This design was run with modified .lib files in place of the original ASAP7 PDK's. Gate delays, capacitances and power were changed (see the excerpt below), so these are not the results of the original ASAP7. The PDK's .lef, .gds and wire RC files are unchanged.

## config.mk

```make
export PLATFORM = asap7
export DESIGN_NAME = inv_round_key_gen
export DESIGN_NICKNAME = d
export VERILOG_FILES = /design/src/rtl/aes_key_pkg.sv /design/src/rtl/aes_sbox.sv /design/src/rtl/key_step_core.sv /design/src/rtl/inv_round_key_gen.sv
export SDC_FILE = /design/constraint.sdc
export NUM_CORES = 2
export LEC_CHECK = 0
export ABC_AREA = 1
export BUFFER_PORTS_ARGS = -buffer_cell BUFx2_ASAP7_75t_R
export CAP_MARGIN = 10
export CORE_MARGIN = 1
export CORE_UTILIZATION = 35
export CORNER = TC
export CTS_CLUSTER_DIAMETER = 8
export DETAILED_ROUTE_END_ITERATION = 16
export HOLD_SLACK_MARGIN = 15.0
export PLACE_DENSITY = 0.64
export SETUP_SLACK_MARGIN = 10.0
export SYNTH_ARGS = -nofsm -noshare
export SYNTH_HDL_FRONTEND = slang
export SYNTH_SLANG_ARGS = --single-unit
export TC_NLDM_LIB_FILES = /design/modified/asap7sc7p5t_AO_RVT_TT_nldm_211120.lib /design/modified/asap7sc7p5t_INVBUF_RVT_TT_nldm_220122.lib /design/modified/asap7sc7p5t_OA_RVT_TT_nldm_211120.lib /design/modified/asap7sc7p5t_SIMPLE_RVT_TT_nldm_211120.lib /design/modified/asap7sc7p5t_SEQ_RVT_TT_nldm_220123.lib
export TNS_END_PERCENT = 30
```

## constraint.sdc

```tcl
# times in ps, capacitances in fF
create_clock -name clk -period 911 [get_ports clk]
set_clock_uncertainty 5 [all_clocks]
set_input_delay 91.1 -clock clk [delete_from_list [all_inputs] [get_ports clk]]
set_output_delay 91.1 -clock clk [all_outputs]
set_load 2 [all_outputs]
```

## src/rtl/aes_key_pkg.sv

```systemverilog
// AES-128 key-schedule constants, state encoding and word helpers.
// EQ_INV_KEY_EN adds the InvMixColumns transform used for equivalent-inverse-cipher keys.
package aes_key_pkg;

  localparam int unsigned AES_ROUNDS = 10;

  // Entries 0 and 11..15 are padding so a 4-bit round index always lands in range.
  localparam logic [7:0] RCON_TBL [16] = '{
    8'h00, 8'h01, 8'h02, 8'h04, 8'h08, 8'h10, 8'h20, 8'h40,
    8'h80, 8'h1b, 8'h36, 8'h00, 8'h00, 8'h00, 8'h00, 8'h00
  };

  typedef enum logic [1:0] {IDLE, EXPAND, READY, SERVE} state_e;

  function automatic logic [31:0] rot_word(input logic [31:0] w);
    return {w[23:0], w[31:24]};
  endfunction

  function automatic logic [127:0] xor_chain(input logic [127:0] k, input logic [31:0] t);
    logic [31:0] w0, w1, w2, w3;
    w0 = k[127:96] ^ t;
    w1 = k[95:64]  ^ w0;
    w2 = k[63:32]  ^ w1;
    w3 = k[31:0]   ^ w2;
    return {w0, w1, w2, w3};
  endfunction

`ifdef EQ_INV_KEY_EN
  function automatic logic [7:0] xtime(input logic [7:0] a);
    return {a[6:0], 1'b0} ^ (a[7] ? 8'h1b : 8'h00);
  endfunction

  function automatic logic [7:0] gmul(input logic [7:0] a, input logic [3:0] b);
    logic [7:0] p, x;
    p = 8'h00;
    x = a;
    for (int i = 0; i < 4; i++) begin
      if (b[i]) p = p ^ x;
      x = xtime(x);
    end
    return p;
  endfunction

  function automatic logic [31:0] inv_mix_col(input logic [31:0] c);
    logic [7:0] a0, a1, a2, a3;
    {a0, a1, a2, a3} = c;
    return {gmul(a0, 4'he) ^ gmul(a1, 4'hb) ^ gmul(a2, 4'hd) ^ gmul(a3, 4'h9),
            gmul(a0, 4'h9) ^ gmul(a1, 4'he) ^ gmul(a2, 4'hb) ^ gmul(a3, 4'hd),
            gmul(a0, 4'hd) ^ gmul(a1, 4'h9) ^ gmul(a2, 4'he) ^ gmul(a3, 4'hb),
            gmul(a0, 4'hb) ^ gmul(a1, 4'hd) ^ gmul(a2, 4'h9) ^ gmul(a3, 4'he)};
  endfunction

  function automatic logic [127:0] inv_mix_columns(input logic [127:0] k);
    return {inv_mix_col(k[127:96]), inv_mix_col(k[95:64]),
            inv_mix_col(k[63:32]), inv_mix_col(k[31:0])};
  endfunction
`endif

endpackage

```

## src/rtl/aes_sbox.sv

```systemverilog
// AES forward S-box, single byte, purely combinational lookup.
module aes_sbox (
  input  logic [7:0] in_byte,
  output logic [7:0] out_byte
);

  localparam logic [2047:0] SBOX_TBL = {
    128'h637c777bf26b6fc53001672bfed7ab76,
    128'hca82c97dfa5947f0add4a2af9ca472c0,
    128'hb7fd9326363ff7cc34a5e5f171d83115,
    128'h04c723c31896059a071280e2eb27b275,
    128'h09832c1a1b6e5aa0523bd6b329e32f84,
    128'h53d100ed20fcb15b6acbbe394a4c58cf,
    128'hd0efaafb434d338545f9027f503c9fa8,
    128'h51a3408f929d38f5bcb6da2110fff3d2,
    128'hcd0c13ec5f974417c4a77e3d645d1973,
    128'h60814fdc222a908846eeb814de5e0bdb,
    128'he0323a0a4906245cc2d3ac629195e479,
    128'he7c8376d8dd54ea96c56f4ea657aae08,
    128'hba78252e1ca6b4c6e8dd741f4bbd8b8a,
    128'h703eb5664803f60e613557b986c11d9e,
    128'he1f8981169d98e949b1e87e9ce5528df,
    128'h8ca1890dbfe6426841992d0fb054bb16
  };

  logic [10:0] base;

  always_comb begin
    base     = {in_byte, 3'b000};
    out_byte = SBOX_TBL[11'd2047 - base -: 8];
  end

endmodule

```

## src/rtl/key_step_core.sv

```systemverilog
// One AES-128 key-schedule step, forward (dir=0) or inverse (dir=1), through one shared SubWord.
module key_step_core
  import aes_key_pkg::*;
(
  input  logic         dir,
  input  logic [127:0] key_in,
  input  logic [7:0]   rcon,
  output logic [127:0] key_out
);

  logic [31:0] sel_w, rot_w, sub_w, t_w;

  // Inverse direction rebuilds the previous w3 (w3 ^ w2) before SubWord.
  assign sel_w = dir ? (key_in[31:0] ^ key_in[63:32]) : key_in[31:0];
  assign rot_w = rot_word(sel_w);

  for (genvar g = 0; g < 4; g++) begin : g_sbox
    aes_sbox u_sbox (
      .in_byte  (rot_w[8*g +: 8]),
      .out_byte (sub_w[8*g +: 8])
    );
  end

  assign t_w = sub_w ^ {rcon, 24'h0};

  always_comb begin
    key_out = xor_chain(key_in, t_w);
    if (dir) begin
      key_out = {key_in[127:96] ^ t_w,
                 key_in[127:96] ^ key_in[95:64],
                 key_in[95:64]  ^ key_in[63:32],
                 key_in[63:32]  ^ key_in[31:0]};
    end
  end

endmodule

```

## src/rtl/inv_round_key_gen.sv

```systemverilog
// Decryption key schedule: expands once to round 10 (chg_key -> change_key_done in 11 cycles), then
// serves keys 10..0, one per dec_step, each visible the next cycle. Build option EQ_INV_KEY_EN.
module inv_round_key_gen
  import aes_key_pkg::*;
#(
  parameter int unsigned NUM_ROUNDS = AES_ROUNDS
) (
  input  logic         clk,
  input  logic         rst,
  input  logic         chg_key,
  input  logic [127:0] rx_key,
  input  logic         dec_start,
  input  logic         dec_step,
  output logic [127:0] dec_key,
  output logic [3:0]   dec_round,
  output logic         key_valid,
  output logic         expand_busy,
  output logic         change_key_done
);

  localparam logic [3:0] LAST_RND = 4'(NUM_ROUNDS);

  state_e       state_q, state_d;
  logic [127:0] key_q, key_d;
  logic [127:0] last_q, last_d;
  logic [3:0]   cnt_q, cnt_d;
  logic [3:0]   dec_round_q, dec_round_d;
  logic         done_q, done_d;
  logic         step_inv;
  logic [7:0]   step_rcon;
  logic [127:0] step_key;

  assign step_inv  = (state_q == SERVE);
  assign step_rcon = RCON_TBL[step_inv ? dec_round_q : cnt_q];

  key_step_core u_step (
    .dir     (step_inv),
    .key_in  (key_q),
    .rcon    (step_rcon),
    .key_out (step_key)
  );

  always_comb begin
    state_d     = state_q;
    key_d       = key_q;
    last_d      = last_q;
    cnt_d       = cnt_q;
    dec_round_d = dec_round_q;
    done_d      = 1'b0;
    if (chg_key) begin
      key_d   = rx_key;
      cnt_d   = 4'd1;
      state_d = EXPAND;
    end else begin
      case (state_q)
        EXPAND: begin
          key_d = step_key;
          cnt_d = cnt_q + 4'd1;
          if (cnt_q == LAST_RND) begin
            last_d  = step_key;
            done_d  = 1'b1;
            cnt_d   = 4'd0;
            state_d = READY;
          end
        end
        READY, SERVE: begin
          if (dec_start) begin
            key_d       = last_q;
            dec_round_d = LAST_RND;
            state_d     = SERVE;
          end else if (dec_step && state_q == SERVE) begin
            // Stepping past round 0 ends the walk; the round-0 key stays in key_q.
            if (dec_round_q != 4'd0) begin
              key_d       = step_key;
              dec_round_d = dec_round_q - 4'd1;
            end else begin
              state_d = READY;
            end
          end
        end
        default: ;
      endcase
    end
  end

  always_ff @(posedge clk) begin
    if (rst) begin
      state_q     <= IDLE;
      key_q       <= '0;
      last_q      <= '0;
      cnt_q       <= '0;
      dec_round_q <= '0;
      done_q      <= 1'b0;
    end else begin
      state_q     <= state_d;
      key_q       <= key_d;
      last_q      <= last_d;
      cnt_q       <= cnt_d;
      dec_round_q <= dec_round_d;
      done_q      <= done_d;
    end
  end

  assign key_valid       = (state_q == SERVE);
  assign expand_busy     = (state_q == EXPAND);
  assign change_key_done = done_q;
  assign dec_round       = dec_round_q;

`ifdef EQ_INV_KEY_EN
  assign dec_key = (dec_round_q != 4'd0 && dec_round_q != LAST_RND) ? inv_mix_columns(key_q) : key_q;
`else
  assign dec_key = key_q;
`endif

endmodule

```

## asap7_excerpts/config.mk

```make
# Some lines of asap7/config.mk
# The design's config.mk overrides what is set with ?=.
export DONT_USE_CELLS          = *x1p*_ASAP7* *xp*_ASAP7*
export DONT_USE_CELLS          += SDF* ICG*
export PLACE_DENSITY ?= 0.60
export MIN_ROUTING_LAYER       ?= M2
export MIN_CLK_ROUTING_LAYER   ?= M4
export MAX_ROUTING_LAYER       ?= M7
```

## asap7_excerpts/tech.lef

```lef
# Some lines of asap7/lef/asap7_tech_1x_201209.lef
LAYER M1
  TYPE ROUTING ;
  DIRECTION VERTICAL ;
  PITCH 0.036 ;
  WIDTH 0.018 ;
END M1
LAYER M2
  TYPE ROUTING ;
  DIRECTION HORIZONTAL ;
  WIDTH 0.018 ;
  PITCH 0.045 0.036 ;
END M2
LAYER M3
  TYPE ROUTING ;
  DIRECTION VERTICAL ;
  PITCH 0.036 ;
  WIDTH 0.018 ;
END M3
LAYER M4
  TYPE ROUTING ;
  DIRECTION HORIZONTAL ;
  PITCH 0.048 ;
  WIDTH 0.024 ;
END M4
LAYER M5
  TYPE ROUTING ;
  DIRECTION VERTICAL ;
  PITCH 0.048 ;
  WIDTH 0.024 ;
END M5
LAYER M6
  TYPE ROUTING ;
  DIRECTION HORIZONTAL ;
  PITCH 0.064 ;
  WIDTH 0.032 ;
END M6
LAYER M7
  TYPE ROUTING ;
  DIRECTION VERTICAL ;
  PITCH 0.064 ;
  WIDTH 0.032 ;
  TYPE ROUTING ;
  DIRECTION VERTICAL ;
END M7
# Some lines of asap7/lef/asap7sc7p5t_28_R_1x_220121a.lef
SITE asap7sc7p5t
  CLASS CORE ;
  SIZE 0.054 BY 0.270 ;
END asap7sc7p5t
```

## asap7_excerpts/setRC.tcl

```tcl
# Some lines of asap7/setRC.tcl
# Resistance in kohm and capacitance in fF, per um of wire. Final timing uses extracted values instead.
set_layer_rc -layer M2 -resistance 4.62311E-02 -capacitance 1.84542E-01
set_layer_rc -layer M3 -resistance 3.63251E-02 -capacitance 1.53955E-01
set_layer_rc -layer M4 -resistance 2.03083E-02 -capacitance 1.89434E-01
set_layer_rc -layer M5 -resistance 1.93005E-02 -capacitance 1.71593E-01
set_layer_rc -layer M6 -resistance 1.18619E-02 -capacitance 1.76146E-01
set_layer_rc -layer M7 -resistance 1.25311E-02 -capacitance 1.47030E-01
set_wire_rc -signal -resistance 3.23151E-02 -capacitance 1.73323E-01
set_wire_rc -clock -resistance 5.13971E-02 -capacitance 1.44549E-01
```

## asap7_excerpts/modified/cells.lib

```liberty
/* Modified .lib (not the original ASAP7 values) */
/* An excerpt, not the whole library; the values are the modified ones that the flow read. Cells:
   for some kinds of gate, the type with the most instances after synthesis. Some cells of the worst
   setup path after synthesis are included. Delay tables are given for some arcs of that path, cut
   to the rows and columns near its slews and loads. Where several tables fit an arc's edges, the
   slowest sets its delay; tables that set no delay on this path are left out. The other tables are
   samples, cut to their first index points. All files have the units and conditions of the first.
   Other cells, attributes and tables are omitted. */
/* /design/modified/asap7sc7p5t_AO_RVT_TT_nldm_211120.lib (modified) */
library (asap7sc7p5t_AO_RVT_TT_nldm_211120) {
  delay_model : table_lookup;
  capacitive_load_unit (1,ff);
  leakage_power_unit : "1pW";
  time_unit : "1ps";
  voltage_unit : "1V";
  nom_voltage : 0.7;
  lu_table_template (delay_template_7x7_x1) {
    variable_1 : input_net_transition;
    variable_2 : total_output_net_capacitance;
  }
  power_lut_template (power_template_7x7_x1) {
    variable_1 : input_transition_time;
    variable_2 : total_output_net_capacitance;
  }
  cell (AOI21x1_ASAP7_75t_R) {
    area : 0.11664;
    leakage_power () {
      value : 83.7929;
    }
    pin (Y) {
      direction : output;
      function : "(!A1 * !B) + (!A2 * !B)";
      timing () {
        related_pin : "B";
        timing_sense : negative_unate;
        timing_type : combinational;
        when : "(A1 * !A2)";
        cell_rise (delay_template_7x7_x1) {
          index_1 ("40, 80");
          index_2 ("1.44, 2.88");
          values ( \
            "41.6932, 53.8556", \
            "54.3868, 70.7721" \
          );
        }
      }
      internal_power () {
        related_pin : "B";
        when : "(!A1 * !A2)";
        rise_power (power_template_7x7_x1) {
          index_1 ("5, 10");
          index_2 ("0.36, 0.72, 1.44");
          values ( \
            "0.334827, 0.340037, 0.346394", \
            "0.327244, 0.333724, 0.339586" \
          );
        }
      }
    }
    pin (A1) {
      direction : input;
      capacitance : 0.723138;
    }
    pin (A2) {
      direction : input;
      capacitance : 0.626138;
    }
    pin (B) {
      direction : input;
      capacitance : 0.737341;
    }
  }
}
/* /design/modified/asap7sc7p5t_INVBUF_RVT_TT_nldm_220122.lib (modified) */
library (asap7sc7p5t_INVBUF_RVT_TT_nldm_211120) {
  lu_table_template (delay_template_7x7_x1) {
    variable_1 : input_net_transition;
    variable_2 : total_output_net_capacitance;
  }
  cell (BUFx2_ASAP7_75t_R) {
    area : 0.0729;
    leakage_power () {
      value : 98.2267;
    }
    pin (Y) {
      direction : output;
      function : "A";
    }
    pin (A) {
      direction : input;
      capacitance : 0.368653;
    }
  }
  cell (BUFx6f_ASAP7_75t_R) {
    area : 0.1458;
    pin (Y) {
      direction : output;
      function : "A";
      timing () {
        related_pin : "A";
        timing_sense : positive_unate;
        timing_type : combinational;
        cell_fall (delay_template_7x7_x1) {
          index_1 ("40, 80");
          index_2 ("5.76, 11.52");
          values ( \
            "33.4506, 37.8561", \
            "43.068, 47.6574" \
          );
        }
      }
    }
    pin (A) {
      direction : input;
      capacitance : 0.82998;
    }
  }
  cell (INVx1_ASAP7_75t_R) {
    area : 0.04374;
    leakage_power () {
      value : 40.927;
    }
    pin (Y) {
      direction : output;
      function : "!A";
      timing () {
        related_pin : "A";
        timing_sense : negative_unate;
        timing_type : combinational;
        cell_rise (delay_template_7x7_x1) {
          index_1 ("40, 80");
          index_2 ("5.76, 11.52, 23.04");
          values ( \
            "49.9524, 78.1412, 134.748", \
            "67.8995, 97.4415, 153.787" \
          );
        }
      }
    }
    pin (A) {
      direction : input;
      capacitance : 0.539337;
    }
  }
}
/* /design/modified/asap7sc7p5t_OA_RVT_TT_nldm_211120.lib (modified) */
library (asap7sc7p5t_OA_RVT_TT_nldm_211120) {
  lu_table_template (delay_template_7x7_x1) {
    variable_1 : input_net_transition;
    variable_2 : total_output_net_capacitance;
  }
  power_lut_template (power_template_7x7_x1) {
    variable_1 : input_transition_time;
    variable_2 : total_output_net_capacitance;
  }
  cell (OAI21x1_ASAP7_75t_R) {
    area : 0.11664;
    leakage_power () {
      value : 79.8484;
    }
    pin (Y) {
      direction : output;
      function : "(!A1 * !A2) + (!B)";
      timing () {
        related_pin : "A1";
        timing_sense : negative_unate;
        timing_type : combinational;
        cell_rise (delay_template_7x7_x1) {
          index_1 ("5, 10");
          index_2 ("0.72, 1.44, 2.88");
          values ( \
            "18.1836, 23.1993, 33.1535", \
            "20.8535, 25.9195, 35.9366" \
          );
        }
      }
      internal_power () {
        related_pin : "B";
        when : "(!A1 * A2)";
        rise_power (power_template_7x7_x1) {
          index_1 ("5, 10");
          index_2 ("0.72, 1.44");
          values ( \
            "0.41482, 0.419275", \
            "0.402737, 0.410806" \
          );
        }
      }
    }
    pin (A1) {
      direction : input;
      capacitance : 1.03453;
    }
    pin (A2) {
      direction : input;
      capacitance : 0.885822;
    }
    pin (B) {
      direction : input;
      capacitance : 1.16314;
    }
  }
}
/* /design/modified/asap7sc7p5t_SIMPLE_RVT_TT_nldm_211120.lib (modified) */
library (asap7sc7p5t_SIMPLE_RVT_TT_nldm_211120) {
  lu_table_template (delay_template_7x7_x1) {
    variable_1 : input_net_transition;
    variable_2 : total_output_net_capacitance;
  }
  cell (AND3x1_ASAP7_75t_R) {
    area : 0.08748;
    leakage_power () {
      value : 103.783;
    }
    pin (Y) {
      direction : output;
      function : "(A * B * C)";
      timing () {
        related_pin : "A";
        timing_sense : positive_unate;
        timing_type : combinational;
        cell_rise (delay_template_7x7_x1) {
          index_1 ("5, 10, 20");
          index_2 ("0.72, 1.44, 2.88");
          values ( \
            "40.74, 47.7752, 59.8068", \
            "43.1501, 50.2734, 62.1668", \
            "48.4811, 55.3995, 67.4101" \
          );
        }
      }
    }
    pin (A) {
      direction : input;
      capacitance : 0.548472;
    }
    pin (B) {
      direction : input;
      capacitance : 0.514304;
    }
    pin (C) {
      direction : input;
      capacitance : 0.51363;
    }
  }
  cell (MAJx2_ASAP7_75t_R) {
    area : 0.13122;
    leakage_power () {
      value : 176.977;
    }
    pin (Y) {
      direction : output;
      function : "(A * B) + (A * C) + (B * C)";
      timing () {
        related_pin : "A";
        timing_sense : positive_unate;
        timing_type : combinational;
        cell_rise (delay_template_7x7_x1) {
          index_1 ("5, 10, 20");
          index_2 ("1.44, 2.88, 5.76");
          values ( \
            "29.4388, 34.6626, 43.5322", \
            "31.4427, 36.6561, 45.5254", \
            "35.837, 41.03, 49.8982" \
          );
        }
      }
    }
    pin (A) {
      direction : input;
      capacitance : 0.537856;
    }
    pin (B) {
      direction : input;
      capacitance : 1.01494;
    }
    pin (C) {
      direction : input;
      capacitance : 0.863109;
    }
  }
  cell (NAND2x1_ASAP7_75t_R) {
    area : 0.08748;
    leakage_power () {
      value : 80.2872;
    }
    pin (Y) {
      direction : output;
      function : "(!A) + (!B)";
      timing () {
        related_pin : "B";
        timing_sense : negative_unate;
        timing_type : combinational;
        cell_fall (delay_template_7x7_x1) {
          index_1 ("40, 80");
          index_2 ("0.72, 1.44, 2.88");
          values ( \
            "23.7428, 31.0945, 42.6275", \
            "29.4052, 39.3537, 55.2375" \
          );
        }
      }
    }
    pin (A) {
      direction : input;
      capacitance : 0.950576;
    }
    pin (B) {
      direction : input;
      capacitance : 0.950718;
    }
  }
  cell (NOR2x1_ASAP7_75t_R) {
    area : 0.08748;
    leakage_power () {
      value : 86.9866;
    }
    pin (Y) {
      direction : output;
      function : "(!A * !B)";
    }
    pin (A) {
      direction : input;
      capacitance : 0.881197;
    }
    pin (B) {
      direction : input;
      capacitance : 0.895118;
    }
  }
  cell (NOR2x2_ASAP7_75t_R) {
    area : 0.1458;
    pin (Y) {
      direction : output;
      function : "(!A * !B)";
      timing () {
        related_pin : "A";
        timing_sense : negative_unate;
        timing_type : combinational;
        cell_fall (delay_template_7x7_x1) {
          index_1 ("40, 80, 160");
          index_2 ("2.88, 5.76");
          values ( \
            "39.6576, 50.6688", \
            "52.9662, 68.3018", \
            "71.9071, 92.5582" \
          );
        }
      }
    }
    pin (A) {
      direction : input;
      capacitance : 1.6991;
    }
    pin (B) {
      direction : input;
      capacitance : 1.80473;
    }
  }
  cell (OR3x1_ASAP7_75t_R) {
    area : 0.08748;
    leakage_power () {
      value : 73.102;
    }
    pin (Y) {
      direction : output;
      function : "(A) + (B) + (C)";
      timing () {
        related_pin : "A";
        timing_sense : positive_unate;
        timing_type : combinational;
        cell_rise (delay_template_7x7_x1) {
          index_1 ("5, 10");
          index_2 ("0.72, 1.44");
          values ( \
            "21.4206, 26.3476", \
            "24.1184, 29.0362" \
          );
        }
      }
    }
    pin (A) {
      direction : input;
      capacitance : 0.437717;
    }
    pin (B) {
      direction : input;
      capacitance : 0.409266;
    }
    pin (C) {
      direction : input;
      capacitance : 0.409478;
    }
  }
  cell (XOR2x2_ASAP7_75t_R) {
    area : 0.16038;
    leakage_power () {
      value : 145.97;
    }
    pin (Y) {
      direction : output;
      function : "(A * !B) + (!A * B)";
      timing () {
        related_pin : "A";
        timing_sense : positive_unate;
        timing_type : combinational;
        when : "!B";
        cell_rise (delay_template_7x7_x1) {
          index_1 ("5, 10, 20");
          index_2 ("1.44, 2.88");
          values ( \
            "34.044, 39.8178", \
            "35.8269, 41.5966", \
            "39.1326, 44.8754" \
          );
        }
      }
    }
    pin (A) {
      direction : input;
      capacitance : 0.681419;
    }
    pin (B) {
      direction : input;
      capacitance : 0.719303;
    }
  }
}
/* /design/modified/asap7sc7p5t_SEQ_RVT_TT_nldm_220123.lib (modified) */
library (asap7sc7p5t_SEQ_RVT_TT_nldm_220123) {
  lu_table_template (delay_template_7x7) {
    variable_1 : input_net_transition;
    variable_2 : total_output_net_capacitance;
  }
  power_lut_template (passive_power_template_7x1) {
    variable_1 : input_transition_time;
  }
  cell (DFFHQNx1_ASAP7_75t_R) {
    area : 0.2916;
    leakage_power () {
      value : 238.926;
    }
    pin (QN) {
      direction : output;
      function : "IQN";
      timing () {
        related_pin : "CLK";
        timing_sense : non_unate;
        timing_type : rising_edge;
        cell_rise (delay_template_7x7) {
          index_1 ("5, 10");
          index_2 ("2.88, 5.76");
          values ( \
            "78.7973, 96.3633", \
            "81.0847, 98.6484" \
          );
        }
      }
    }
    pin (CLK) {
      direction : input;
      capacitance : 0.379789;
      internal_power () {
        when : "(!D * !QN)";
        fall_power (passive_power_template_7x1) {
          index_1 ("5, 10, 20");
          values ( \
            "0.860756, 0.855608, 0.846759" \
          );
        }
      }
    }
    pin (D) {
      direction : input;
      capacitance : 0.447058;
    }
    ff (IQN,IQNN) {
      clocked_on : "CLK";
      next_state : "!D";
    }
  }
}
```

Results with the modified .lib:
## Yosys cells after proc, flatten, opt, wreduce, memory -nomap -nowiden

Memories as Yosys holds them, arrays and structs flattened.
Cells that the tools add are included.

- Word-level logic and storage cells: 80
- Output and inout port bits: 135
- Bits in registers: 267
- Memory bits (read-only): 128
- Bits of input ports: 133
- Memories: 1

Memory list:

| name | words | width | read ports | clocked after memory_dff | write ports | line | source |
|---|---|---|---|---|---|---|---|
| (name not given) | 16 | 8 | 1 | 0 | 0 | inv_round_key_gen.sv:34 | `assign step_rcon = RCON_TBL[step_inv ? dec_round_q : cnt_q];` |

- Add/sub/neg operators: 6
- Muxes and demuxes: 23
- Order comparisons: 1
- Bitwise logic cells: 11
- Reductions and logical operators: 15
- Shifts and indexed selects: 4
- Eq/ne operators: 11

Operators with widths:

| cell | number |
|---|---|
| 2055-bit by 12-bit variable part select with 8-bit output, first input constant | 4 |
| 128-bit 2-to-1 mux | 4 |
| 128-bit case mux with 2 select lines | 1 |
| 32-bit XOR | 8 |
| 96-bit 2-to-1 mux | 1 |
| 11-bit subtractor, first input constant | 4 |
| 32-bit 2-to-1 mux | 1 |
| 4-bit 2-to-1 mux | 5 |
| 8-bit 2-to-1 mux | 2 |
| 4-bit != test, second input constant | 3 |
| 4-bit AND reduction | 3 |
| 2-bit 2-to-1 mux | 4 |
| 2-bit nonzero test | 4 |
| 3-bit != test, second input constant | 2 |
| 3-bit AND reduction | 2 |
| 5-bit >= comparator, second input constant | 1 |
| 4-bit inverter with 5-bit output | 1 |
| 4-bit by 1-bit adder with 4-bit output, second input constant | 1 |
| 2-bit equality test, second input constant | 2 |
| 4-bit equality test, second input constant | 1 |
| 1-bit 2-to-1 mux | 4 |
| 2-bit case mux with 2 select lines | 1 |
| 4-bit nonzero test | 1 |
| 2-bit OR reduction | 2 |
| 8 further kinds | 9 |

## Longest topological paths before layout

- Depth in word-level cells: 17
- Depth in mapped cells: 25
- Depth with buffers taken out: 22

## Cells and area by module

A second synthesis with hierarchy kept.

- Cells, all modules: 4978
- Area, all modules: 547.494 µm²

By module, submodules not included:

| module | area each (µm²) | instances | cells an instance | sequential area each (µm²) |
|---|---|---|---|---|
| inv_round_key_gen | 245.979 | 1 | 2108 | 77.857 |
| aes_sbox | 58.130 | 4 | 573 | 0.000 |
| key_step_core | 68.993 | 1 | 578 | 0.000 |

## Least setup slack after synthesis

OpenSTA, ideal clock, no wires.

- Kind: register to register
- Start: register state_q[0]
- End: register key_q[73] (netlist: dec_key[73])
- Slack: 6.9 ps
- Arrival time: 875.6 ps
- Library setup time: 23.6 ps
- Clock period less this slack: 904.1 ps
- Data required time: 882.4 ps
- Cell stages (with the launch flop): 20
- Path through: DFFHQNx1 > NOR2x2 > BUFx6f > NOR2x1 > AOI21x1 > INVx1 > NOR2x2 > AOI21x1 > NAND2x1 > NAND2x1 > AOI21x1 > NAND2x1 > AOI21x1 > NOR2x1 > NAND2x1 > AOI21x1 > INVx1 > AO21x1 > AO21x1 > AOI21x1

- Longest elaborated chain between the ends: 13
- Elaborated cells between the ends (all ways): 21

Ends and longest elaborated chain:

| element | line | source |
|---|---|---|
| start: declaration | inv_round_key_gen.sv:23 | `state_e state_q, state_d;` |
| start signal: assignment | inv_round_key_gen.sv:95 | `state_q <= state_d;` |
| 2-bit equality test | inv_round_key_gen.sv:33, inv_round_key_gen.sv:55, inv_round_key_gen.sv:71 |  |
| 32-bit 2-to-1 mux | key_step_core.sv:14 | `assign sel_w = dir ? (key_in[31:0] ^ key_in[63:32]) : key_in[31:0];` |
| 11-bit subtractor | aes_sbox.sv:30 | `out_byte = SBOX_TBL[11'd2047 - base -: 8];` |
| 2055-bit by 12-bit variable part select with 8-bit output | aes_sbox.sv:30 |  |
| 32-bit XOR | key_step_core.sv:24 | `assign t_w = sub_w ^ {rcon, 24'h0};` |
| 32-bit XOR | aes_key_pkg.sv:21 | `w0 = k[127:96] ^ t;` |
| 32-bit XOR | aes_key_pkg.sv:22 | `w1 = k[95:64] ^ w0;` |
| 96-bit 2-to-1 mux | key_step_core.sv:28 | `if (dir) begin` |
| 128-bit 2-to-1 mux | inv_round_key_gen.sv:73 | `if (dec_round_q != 4'd0) begin` |
| 128-bit 2-to-1 mux | inv_round_key_gen.sv:71 | `end else if (dec_step && state_q == SERVE) begin` |
| 128-bit 2-to-1 mux | inv_round_key_gen.sv:67 | `if (dec_start) begin` |
| 128-bit case mux with 2 select lines | inv_round_key_gen.sv:55 | `case (state_q)` |
| 128-bit 2-to-1 mux | inv_round_key_gen.sv:50 | `if (chg_key) begin` |
| end signal: assignment | inv_round_key_gen.sv:96 | `key_q <= key_d;` |
| end: declaration | inv_round_key_gen.sv:24 | `logic [127:0] key_q, key_d;` |

Parallel ways exist; a longest one is shown, timed or not. The select of a mux whose other input is x is not followed.
A chain may end at the register's enable or synchronous reset.

## Worst setup path after layout

- Start: register state_q[1]
- End: register key_q[31] (netlist: dec_key[31])

- Longest elaborated chain between the ends: 17
- Elaborated cells between the ends (all ways): 28

Ends and longest elaborated chain:

| element |
|---|
| branches (longest 17 deep; another with 11-bit subtractor) |

Several ways; the timed one is not identified. The select of a mux whose other input is x is not followed.

## Cells and area after synthesis, for the excerpt's cell types

Instances and area:

| cell type | number | total area (µm²) |
|---|---|---|
| AOI21x1 | 1015 | 118.390 |
| INVx1 | 589 | 25.763 |
| NAND2x1 | 570 | 49.864 |
| OAI21x1 | 547 | 63.802 |
| NOR2x1 | 498 | 43.565 |
| BUFx2 | 338 | 24.640 |
| DFFHQNx1 | 267 | 77.857 |
| XOR2x2 | 103 | 16.519 |
| AND3x1 | 101 | 8.835 |
| OR3x1 | 39 | 3.412 |
| NOR2x2 | 3 | 0.437 |
| BUFx6f | 1 | 0.146 |
| MAJx2 | 1 | 0.131 |
| other types (22) | 868 | 93.414 |
| total | 4940 | 526.775 |

## Worst setup path after synthesis, arc by arc

OpenSTA, ideal clock, no wires.

- Kind: register to register
- Clock arrival at the launching flip-flop: 0.0 ps

Arcs:

| cell type | timing arc | edges | input slew (ps) | load capacitance (fF) | arc delay (ps) |
|---|---|---|---|---|---|
| DFFHQNx1 | CLK -> QN | rise -> rise | 0.0 | 3.83 | 82.3 |
| NOR2x2 | A -> Y | rise -> fall | 59.3 | 5.70 | 58.9 |
| BUFx6f | A -> Y | fall -> fall | 63.6 | 7.88 | 40.8 |
| NOR2x1 | B -> Y | fall -> rise | 17.6 | 0.74 | 21.3 |
| AOI21x1 | B -> Y | rise -> fall | 28.4 | 2.74 | 34.6 |
| INVx1 | A -> Y | fall -> rise | 47.3 | 8.23 | 65.4 |
| NOR2x2 | A -> Y | rise -> fall | 97.6 | 5.70 | 73.3 |
| AOI21x1 | B -> Y | fall -> rise | 78.6 | 1.84 | 58.5 |
| NAND2x1 | B -> Y | rise -> fall | 69.5 | 2.32 | 46.3 |
| NAND2x1 | A -> Y | fall -> rise | 56.1 | 0.63 | 44.0 |
| AOI21x1 | A2 -> Y | rise -> fall | 43.4 | 0.92 | 26.9 |
| NAND2x1 | A -> Y | fall -> rise | 31.5 | 0.71 | 34.8 |
| AOI21x1 | A1 -> Y | rise -> fall | 34.5 | 2.66 | 40.6 |
| NOR2x1 | B -> Y | fall -> rise | 48.3 | 2.20 | 46.7 |
| NAND2x1 | B -> Y | rise -> fall | 58.6 | 0.63 | 25.3 |
| AOI21x1 | A2 -> Y | fall -> rise | 31.1 | 3.27 | 48.6 |
| INVx1 | A -> Y | rise -> fall | 69.5 | 0.90 | 22.2 |
| AO21x1 | A1 -> Y | fall -> fall | 25.7 | 0.36 | 43.7 |
| AO21x1 | A1 -> Y | fall -> fall | 14.1 | 0.63 | 39.6 |
| AOI21x1 | A2 -> Y | fall -> rise | 17.2 | 0.45 | 21.9 |

- Arrival time: 875.6 ps
- Data required time: 882.4 ps
- Slack: 6.9 ps

Results with the modified .lib:
==> reports/metrics.cfg <==
[status]
status=finished with violations
violations=negative setup slack

[final_layout]
instances_no_fill=5964
fin_util_pct=44.2
layout.nets=5712
area_delta_synth_final_pct=25.3
num-fill-cells=7121
drive_above_1_share_pct=29.3
antenna_cells=0

[logic_synthesis]
synth_fp_nets=5073
ys_types=35
yosysWarnings=1
syn_inst=4940
ys_seq_area_share_pct=14.8
avgSynthCellArea_um2=0.107
synth_area_um2=527
ys_ff_latch=267
async_flop_share_pct=0
yosys_most_used_dff=DFFHQNx1

[global_route]
grt_max_degree=84
grt_pass1_wl_um=25500
overflow=0
grt_util_all_layers_pct=12.3
first_global_vias=41800

[timing]
drv_slew=0
rsz0062_at_grt=true
min_period_over_period_pct=101
setup_viol=9
maxSlewHeadroom_pct=13.3
worstMarginPinSlew_ps=277
finalHoldViolations=0
period_minus_slack_ps=920
worst_slack_ps=-8.59
max_clock_freq_ghz=1.09
finalSetupTns_ps=-30.9

[clocking]
clk_pin_slew_ps=13
cts_tree=built
clk_latency_ps=105
cts_buffers=36
clk_path_buf_depth=3
clock-sinks=267
cts_root_buffer=BUFx8
htreeDepth=2

[routing]
antenna_left=0
drtIter0Drc=784
route.detailed.drc=0
vias=48300
drt_pass1_iterations=6
routed_wl_um=18000
routedWlPerCell_um=3.01
viasPerCell=8.10

[power]
power.leakage_nw=486
ir_worst_vdd_v=0.00209
powerDensity_nw_per_um2=5780

[setup_path]
critPathLaunchType=register
cp.required_ps=984
crit_arrival_ps=993
end_kind=register
cp_max_fo=9
path_class=reg2reg

[floorplanning]
row_count=143
ioPinCount=268
die_h_um=40.8
die_area_um2=1660
initial_utilization_pct=35.2
design.core.area_um2=1490
die_w_um=40.8

[min_path]
hold_class=in2reg

[placed_design]
gp_congestion=0.670
port_buffers=267
numPlacedInstances=5680
dp_hpwl_um=13400

[flow_run]
drv_cap=0

==> cell usage in the layout, fill, tap and decap left out, drive strengths merged <==
master / Yosys / routed
NOR2: 501 / 501
OAI22: 2 / 2
AOI22: 20 / 20
BUF: 372 / 1015
MAJ: 1 / 1
AOI211: 90 / 90
AND2: 44 / 44
AO211: 1 / 1
XOR2: 103 / 103
INV: 597 / 611
AND3: 101 / 101
OAI21: 547 / 547
OA211: 3 / 3
OR3: 39 / 39
AND4: 2 / 2
AO221: 10 / 10
NAND2: 574 / 574
NAND3: 26 / 26
OA21: 206 / 206
AO21: 379 / 379
AO32: 1 / 1
NOR3: 10 / 10
XNOR2: 17 / 17
CKINVDC: 0 / 9
AOI221: 4 / 4
OR2: 8 / 8
DFFHQN: 267 / 267
AOI21: 1015 / 1015
==> worst max-delay path, stage by stage (launching register included) <==
cell and delay (ps):
DFFHQNx1 82, BUFx6f 31, INVx5 10, BUFx12f 20, AOI21x1 22, AOI21x1 29, BUFx6f 32, BUFx6f 26
BUFx6f 23, AOI21x1 31, BUFx6f 29, AOI21x1 16, AOI21x1 29, AOI21x1 28, NAND2x1 63, AOI21x1 38
AOI21x1 45, XOR2x2 56, BUFx6f 24, BUFx6f 19, NAND2x2 15, AOI21x1 50, XOR2x2 71, NOR2x1 25
OAI21x1 41, AOI21x1 26
==> worst paths after layout <==
| check | from | end | slack, ps | cells after the start |
|---|---|---|---|---|
| hold reg to reg | last_q[102] | last_q[102] | 79 | 1 |
| setup reg to reg | state_q[1] | dec_key[31] | -9 | 25 |
| hold / removal | rst | dec_key[88] | 29 | 2 |
| setup / recovery | state_q[1] | dec_key[31] | -9 | 25 |
==> logic make-up after synthesis <==
logic type / synth area share (%)
DFF: 14.8
adders and majority gates: 0.0249
xor gates and xnor gates: 3.65
AOI/OAI and AO/OA: 49.0
and+or+nand+nor: 22.3
buffers and inverters: 10.3
==> where the power goes <==
group	switching [W]	internal (W)	total [W]
combinational	0.00126	0.00143	0.00269
clock	0.000168	0.000333	0.000501
sequential	0.0000297	0.000595	0.000625
total	0.00145	0.00236	0.00382
==> per-layer routing <==
| layer | vias up | GRT usage (%) | wire length [um] |
|---|---|---|---|
| M7 | - | 0.0466 | 8 |
| M6 | 4 | 0 | 6 |
| M5 | 16 | 2.62 | 643 |
| M4 | 520 | 4.73 | 2530 |
| M3 | 3782 | 25.0 | 8740 |
| M2 | 26300 | 27.6 | 6050 |
| M1 | 17800 | - | - |
==> cells in the mapped netlist, types with 20 or more instances <==
cell type,number,area share (%)
AOI22x1,20,0.55
AOI21x1,1015,22
NAND2x1,570,9.5
OAI21x1,547,12
AOI211x1,90,3.0
BUFx2,338,4.7
NOR2x1,498,8.3
AO21x1,379,6.3
AND3x1,101,1.7
XOR2x2,103,3.1
DFFHQNx1,267,15
INVx1,589,4.9
OR3x1,39,0.65
OA21x2,206,4.0
BUFx3,28,0.46
AND2x2,44,0.73
NAND3x1,26,0.79
==> state kept, by name, summed over array words and instances (netlist names) <==
| register | cells |
|---|---|
| dec_round | 4 |
| state_q | 2 |
| last_q | 128 |
| change_key_done | 1 |
| dec_key | 128 |
| cnt_q | 4 |
==> per-stage QoR <==
step	hold WS, ps	power [W]	cell area [um2]	setup slack, ps
floorplan	75.8	0.00236	527	12.2
global placement	78.4	0.00301	601	-24.5
detailed placement	78.2	0.00302	601	-28.9
CTS	26.0	0.00362	631	3.48
global route	27.0	0.00392	660	-36.7
finish	29.1	0.00382	660	-8.59
==> what timing repair did <==
action,4_1_cts,5_1_grt
cloned,4,9
pin swaps,120,304
gates resized for setup,58,188
endpoints found under the setup margin,112,175
setup buffers,74,137
hold buffers,0,0
==> final cells by class <==
type	instances	area [um2]	area share [%]
repair buffers	973	126	19.0
clock buffers	42	11.5	1.74
clock inverters	23	4.45	0.674
inverters	597	27.7	4.20
well taps	358	10.4	1.58
multi-input cells	3704	403	61.0
flip-flops and latches	267	77.9	11.8
Note: power is estimated with default switching activity, not from simulation.
